### src/rtl/cpu_clock_controller_if.sv
// Request/status bundle between the run-control logic (master) and the
// processor clock controller (slave).
interface cpu_clock_controller_if #(
    parameter int COUNT_WIDTH = 32
);
    logic                   run_request;
    logic                   halt_request;
    logic                   step_request;
    logic                   cpu_clock;
    logic                   cpu_clock_enable;
    logic                   running;
    logic [COUNT_WIDTH-1:0] cycle_count;

    // Debugger / run-control side: issues requests, observes the clock.
    modport master (
        output run_request,
        output halt_request,
        output step_request,
        input  cpu_clock,
        input  cpu_clock_enable,
        input  running,
        input  cycle_count
    );

    // Clock controller side.
    modport slave (
        input  run_request,
        input  halt_request,
        input  step_request,
        output cpu_clock,
        output cpu_clock_enable,
        output running,
        output cycle_count
    );
endinterface

### src/rtl/cpu_clock_controller.sv
// Processor clock generator: divides the board clock by DIVIDE under
// run / halt / single-step control, emits a one-cycle enable at the start
// of each processor clock period and counts the periods issued.
// DIVIDE must be even and >= 2.
module cpu_clock_controller #(
    parameter int DIVIDE      = 10,
    parameter int COUNT_WIDTH = 32
) (
    input  logic                   clock,
    input  logic                   reset,
    cpu_clock_controller_if.slave  bus
);
    localparam int DIV_W = (DIVIDE > 2) ? $clog2(DIVIDE) : 1;
    localparam logic [DIV_W-1:0] LAST = DIV_W'(DIVIDE - 1);
    localparam logic [DIV_W-1:0] HALF = DIV_W'(DIVIDE / 2);

    localparam logic [1:0] ST_HALTED    = 2'd0;
    localparam logic [1:0] ST_RUNNING   = 2'd1;
    localparam logic [1:0] ST_STEP      = 2'd2;
    localparam logic [1:0] ST_STEP_HOLD = 2'd3;

    logic [1:0]             r_state;
    logic [DIV_W-1:0]       r_div;
    logic                   r_halt_pending;
    logic                   r_cpu_clock;
    logic                   r_enable;
    logic                   r_running;
    logic [COUNT_WIDTH-1:0] r_count;

    logic [1:0]             w_state_nxt;
    logic [DIV_W-1:0]       w_div_nxt;
    logic                   w_pend_nxt;
    logic                   w_last;
    logic                   w_active_nxt;

    assign w_last = (r_div == LAST);

    // Next-state / divider decision; a period in progress is always finished
    // before leaving an active state so cpu_clock never produces a runt pulse.
    always_comb begin
        w_state_nxt = r_state;
        w_div_nxt   = r_div;
        w_pend_nxt  = r_halt_pending;
        case (r_state)
            ST_HALTED: begin
                w_div_nxt  = '0;
                w_pend_nxt = 1'b0;
                if (bus.run_request) begin
                    w_state_nxt = ST_RUNNING;
                end else if (bus.step_request) begin
                    w_state_nxt = ST_STEP;
                end
            end
            ST_RUNNING: begin
                if (w_last) begin
                    w_div_nxt = '0;
                    if (bus.halt_request || r_halt_pending) begin
                        w_state_nxt = ST_HALTED;
                        w_pend_nxt  = 1'b0;
                    end
                end else begin
                    w_div_nxt  = r_div + DIV_W'(1);
                    w_pend_nxt = r_halt_pending | bus.halt_request;
                end
            end
            ST_STEP: begin
                if (w_last) begin
                    w_div_nxt   = '0;
                    w_state_nxt = bus.step_request ? ST_STEP_HOLD : ST_HALTED;
                end else begin
                    w_div_nxt = r_div + DIV_W'(1);
                end
            end
            ST_STEP_HOLD: begin
                // Wait for the step request to drop so each assertion yields one period.
                w_div_nxt = '0;
                if (!bus.step_request) begin
                    w_state_nxt = ST_HALTED;
                end
            end
            default: begin
                w_state_nxt = ST_HALTED;
                w_div_nxt   = '0;
                w_pend_nxt  = 1'b0;
            end
        endcase
    end

    assign w_active_nxt = (w_state_nxt == ST_RUNNING) || (w_state_nxt == ST_STEP);

    // State, divider and registered outputs; outputs are decoded from the next
    // state so they line up with the state they describe, with no extra delay.
    always_ff @(posedge clock) begin
        if (reset) begin
            r_state        <= ST_HALTED;
            r_div          <= '0;
            r_halt_pending <= 1'b0;
            r_cpu_clock    <= 1'b0;
            r_enable       <= 1'b0;
            r_running      <= 1'b0;
            r_count        <= '0;
        end else begin
            r_state        <= w_state_nxt;
            r_div          <= w_div_nxt;
            r_halt_pending <= w_pend_nxt;
            r_cpu_clock    <= w_active_nxt && (w_div_nxt < HALF);
            r_enable       <= w_active_nxt && (w_div_nxt == '0);
            r_running      <= (w_state_nxt == ST_RUNNING);
            r_count        <= r_count + {{(COUNT_WIDTH-1){1'b0}}, r_enable};
        end
    end

    assign bus.cpu_clock        = r_cpu_clock;
    assign bus.cpu_clock_enable = r_enable;
    assign bus.running          = r_running;
    assign bus.cycle_count      = r_count;
endmodule
### src/flat_wrapper.sv
// flat-port wrapper written by rule: the top's interface ports become plain ports
module cpu_clock_controller_flat 
#(
    parameter int DIVIDE      = 10,
    parameter int COUNT_WIDTH = 32
)
  (clock, reset, bus_run_request, bus_halt_request, bus_step_request, bus_cpu_clock, bus_cpu_clock_enable, bus_running, bus_cycle_count);
  cpu_clock_controller_if #(.COUNT_WIDTH(COUNT_WIDTH)) bus_i ();
  input  logic clock;
  input  logic reset;
  input wire logic [$bits(bus_i.run_request)-1:0] bus_run_request;
  input wire logic [$bits(bus_i.halt_request)-1:0] bus_halt_request;
  input wire logic [$bits(bus_i.step_request)-1:0] bus_step_request;
  output wire logic [$bits(bus_i.cpu_clock)-1:0] bus_cpu_clock;
  output wire logic [$bits(bus_i.cpu_clock_enable)-1:0] bus_cpu_clock_enable;
  output wire logic [$bits(bus_i.running)-1:0] bus_running;
  output wire logic [$bits(bus_i.cycle_count)-1:0] bus_cycle_count;
  assign bus_i.run_request = bus_run_request;
  assign bus_i.halt_request = bus_halt_request;
  assign bus_i.step_request = bus_step_request;
  assign bus_cpu_clock = bus_i.cpu_clock;
  assign bus_cpu_clock_enable = bus_i.cpu_clock_enable;
  assign bus_running = bus_i.running;
  assign bus_cycle_count = bus_i.cycle_count;
  cpu_clock_controller #(.DIVIDE(DIVIDE), .COUNT_WIDTH(COUNT_WIDTH)) u_core (.clock(clock), .reset(reset), .bus(bus_i));
endmodule
### config.mk
export PLATFORM = ihp-sg13g2
export DESIGN_NAME = cpu_clock_controller_flat
export DESIGN_NICKNAME = d
export VERILOG_FILES = /design/src/rtl/cpu_clock_controller_if.sv /design/src/rtl/cpu_clock_controller.sv /design/src/flat_wrapper.sv
export SDC_FILE = /design/constraint.sdc
export NUM_CORES = 1
export LEC_CHECK = 0
export ABC_AREA = 0
export BUFFER_PORTS_ARGS = -buffer_cell sg13g2_buf_1
export CORE_UTILIZATION = 35
export CTS_CLUSTER_SIZE = 8
export DETAILED_ROUTE_END_ITERATION = 7
export GPL_TIMING_DRIVEN = 0
export PLACE_DENSITY = 0.64
export SYNTH_ARGS = -nofsm -noshare
export SYNTH_HDL_FRONTEND = slang
export SYNTH_SLANG_ARGS = --single-unit
### constraint.sdc
create_clock -name clock -period 1.04 [get_ports clock]
set_input_delay 0.104 -clock clock [delete_from_list [all_inputs] [get_ports clock]]
set_output_delay 0.104 -clock clock [all_outputs]
set_load 0.005 [all_outputs]
==> impl_results.md <==
- Top cells by area, synth: dfrbpq_1 (50%), nor2_1 (6.1%), mux2_1 (6.1%)
- Min Tclk post-route: 1.24 ns
- Port bufs: 38
- Mean post-synth cell area: 16.9 um^2
- Hold buffers post-CTS: 0
- Top-area cell type share of the netlist area: 49.7%
- Diode count: 0
- Final Max Tran Viols: 0
- CTS clk-pin slew, worst paths: 0.05 ns
- Total design power: 0.00313 W
- Via-to-Cell Ratio: 5.40
- Fmax: 804 MHz
- Fill cells: 699
- Final Cycle Share: 120%
- R2R setup slack: -0.20 ns
- Crit Path Class: flip-flop to flip-flop
- Status: finished with violations
- Failing checks: negative setup slack
- CTS Buf Count: 9
- WP data required: 1.15 ns
- Multi-input logic area: 1980 um^2
- Sequential Area: 2100 um^2
- Hold wc startpoint: bus_halt_request
- Total clock sinks: 42
- Metal3 wire length: 3280 um
- Hold violation count in the final report: 0
- Top cell type by total area after synthesis: dfrbpq_1
- Setup WS post-layout: -0.204 ns
- CP peak stage delay: 0.20 ns
- Seq/Total Area, Yosys: 49.7%
- Critical path fanouts, max: 8
- Reg-to-reg startpoint: u_core.bus.cycle_count[2]
- Critical Path Most Common Cell: buf_16
- Cells on worst reg2reg path: 9
- Tap Cells: 0
- WL per Instance: 21.6 um
- Clk Latency, worst-skew pair: 0.23 ns
- Post-DP HPWL: 5690 um
- Detail Route Antenna Nets: 0
- Die height: 144 um
- Metal2 Routed Length: 4550 um
- Synth warn: 1
- Peak supply drop: 6.96 mV
- Slowest CP cell: and4_2
- Max Cap Violations: 0
- WL final: 8120 um
- Unrepaired setup endpoints after global routing: yes
- Io pins: 40
- Die X: 144 um
- First-pass GRT wire length: 13100 um
- First-pass detailed-route iteration total: 4
- Site Rows: 28
- Initial antenna violation count: 0
- WL Metal4: 255 um
- Iteration-0 DRC Markers: 173
- CP cell instances: and4_2, buf_8, nand3_1, buf_4, buf_16, buf_16, buf_16, nor3_2, mux2_1
- Pre-CTS setup slack: -0.729 ns
- Largest net degree at the start of global routing: 9
- Crit path DAT: 1.36 ns
- Hold depth: 3
- FF-to-FF End: u_core.bus.cycle_count[26]
- Number of distinct library cells after synthesis: 31
- Root Driver: buf_4
- Maximum clock insertion buffer count: 2
- H-tree levels: 3
- Vias in the first global route: 2040
- RD Place Congestion: 0.482
- CTS tree: built
- Grt ovf: 0
- Slew HR: 91.9%
- Area Growth Syn to Fin: 33.1%
- Initial core utilization: 36.2%
- Syn Std Cell Area: 4140 um^2
- Fin Clk Skew: 0.00539 ns
- Crit path launch type: flip-flop
- Least-Margin Pin Slew: 0.203 ns
- Cell count after synthesis: 245
- Hold WC Path Type: input pin to flip-flop
- Pwr dens: 568 nW/um^2
- Die area: 20700 um^2
- Via count: 2030
- Core Area: 11400 um^2
- Max-fanout violation count: 0
- Hold path endpoint: u_core.r_halt_pending
- Global router's overall resource usage: 5.70%
- Yosys reg bits: 42
- Share of layout cells above drive strength 1: 18.4%
- Setup violations, final: 23
- Pleak: 391 nW
- Crit end category: flip-flop
- DRC viols: 0
- Fin nets: 377
Yosys cell counts:
library cell	number
tiehi	1
and3_1	1
nor4_2	1
and2_1	4
buf_1	8
nor3_2	6
a21o_1	3
nor3_1	5
buf_4	2
mux2_1	14
o21ai_1	12
nor2_1	35
a22oi_1	1
buf_8	1
xnor2_1	6
nand3b_1	2
a221oi_1	1
nand4_1	9
inv_1	11
or3_1	3
nand3_1	11
nor4_1	7
nand2b_1	2
a21oi_1	14
xor2_1	8
or2_1	2
nor2b_1	12
nand2_1	15
and4_1	5
and3_2	1
dfrbpq_1	42
per-stage QoR:
stage | setup TNS [ns] | instances | utilization [%] | hold slack, ns | area, um^2
after floorplan | -0.615 | 286 | - | 0.230 | 4490
after global routing | -4.49 | 376 | 48.2 | 0.0642 | 5500
after global placement | -2.44 | 324 | 41.7 | 0.282 | 4760
final | -3.16 | 376 | 48.2 | 0.0793 | 5500
after detailed placement | -11.12 | 333 | 42.2 | 0.283 | 4830
after CTS | -3.25 | 371 | 47.1 | 0.0669 | 5390
state kept, by name, summed over array words and instances, names as in the netlist:
signal and count:
u_core.bus.cpu_clock_enable 1, u_core.bus.cycle_count 32, u_core.bus.running 1, u_core.bus.cpu_clock 1
u_core.r_div 4, u_core.r_state 2, u_core.r_halt_pending 1
area by class of cell:
class	instances	share of cell area, %
Buffer	10	2.18
Clock buffer	9	2.37
Clock inverter	6	0.593
Inverter	11	1.09
Multi-Input combinational cell	180	36.0
Sequential cell	42	38.1
Tie cell	42	5.54
Timing Repair Buffer	76	14.1
critical path: cells and delay by family (launching register included):
family | cells | cell delay [ns]
buffers and inverters | 5 | 0.40
flip-flops | 1 | 0.19
AND/OR/NAND/NOR | 3 | 0.35
multiplexers | 1 | 0.17
how the worst max path moves through the flow:
stage / startpoint / endpoint / depth (start not counted)
6_report: u_core.bus.cycle_count[2] / u_core.bus.cycle_count[26] / 9
5_1_grt: u_core.bus.cycle_count[2] / u_core.bus.cycle_count[26] / 9
4_1_cts: u_core.bus.cpu_clock_enable / u_core.bus.cycle_count[26] / 9
3_5_place_dp: u_core.bus.cycle_count[0] / u_core.bus.cycle_count[21] / 10
3_3_place_gp: u_core.bus.cycle_count[17] / u_core.bus.cycle_count[29] / 4
2_1_floorplan: u_core.bus.cycle_count[19] / u_core.bus.cycle_count[29] / 4
placed cells by master (no fill, tap or decap), types with 3 or more instances in the layout:
cell type and count:
a21o_1 3, a21oi_1 12, and2_1 3, and4_1 3, buf_1 67, buf_16 4
buf_2 6, buf_4 13, buf_8 5, dfrbpq_1 21, dfrbpq_2 21, inv_1 17
mux2_1 14, nand2_1 15, nand3_1 11, nand4_1 9, nor2_1 34, nor2b_1 12
nor3_1 4, nor3_2 7, nor4_2 6, o21ai_1 12, or3_1 3, tiehi 42
xnor2_1 6, xor2_1 8
logic make-up (layout without fill, tap and decap cells):
logic type	after synthesis	in the layout	synth area share [%]
mux	14	14	6.14
xor+xnor	14	14	4.91
other cells	1	42	0.175
simple gates	121	121	27.7
flops	42	42	49.7
buf+inv	22	112	4.12
compound gates	31	31	7.24
power by group:
group          switching, W  internal (W)
logic             0.0000951     0.0000529
registers         0.0000198       0.00223
clock network      0.000395      0.000336
metal layers:
| layer | share of wire, % | GRT usage [%] | up-vias |
|---|---|---|---|
| Metal1 | - | - | 1095 |
| Metal2 | 56 | 15.6 | 871 |
| Metal3 | 40 | 8.03 | 59 |
| Metal4 | 3.1 | 0.113 | 5 |
| Metal5 | 0.44 | 0 | - |
timing repair:
action,in CTS,in global routing
resized for setup,38,17
endpoints found under the setup margin,24,28
setup buffers,25,6
pin swaps,17,13
(Power assumes the default switching activity.)
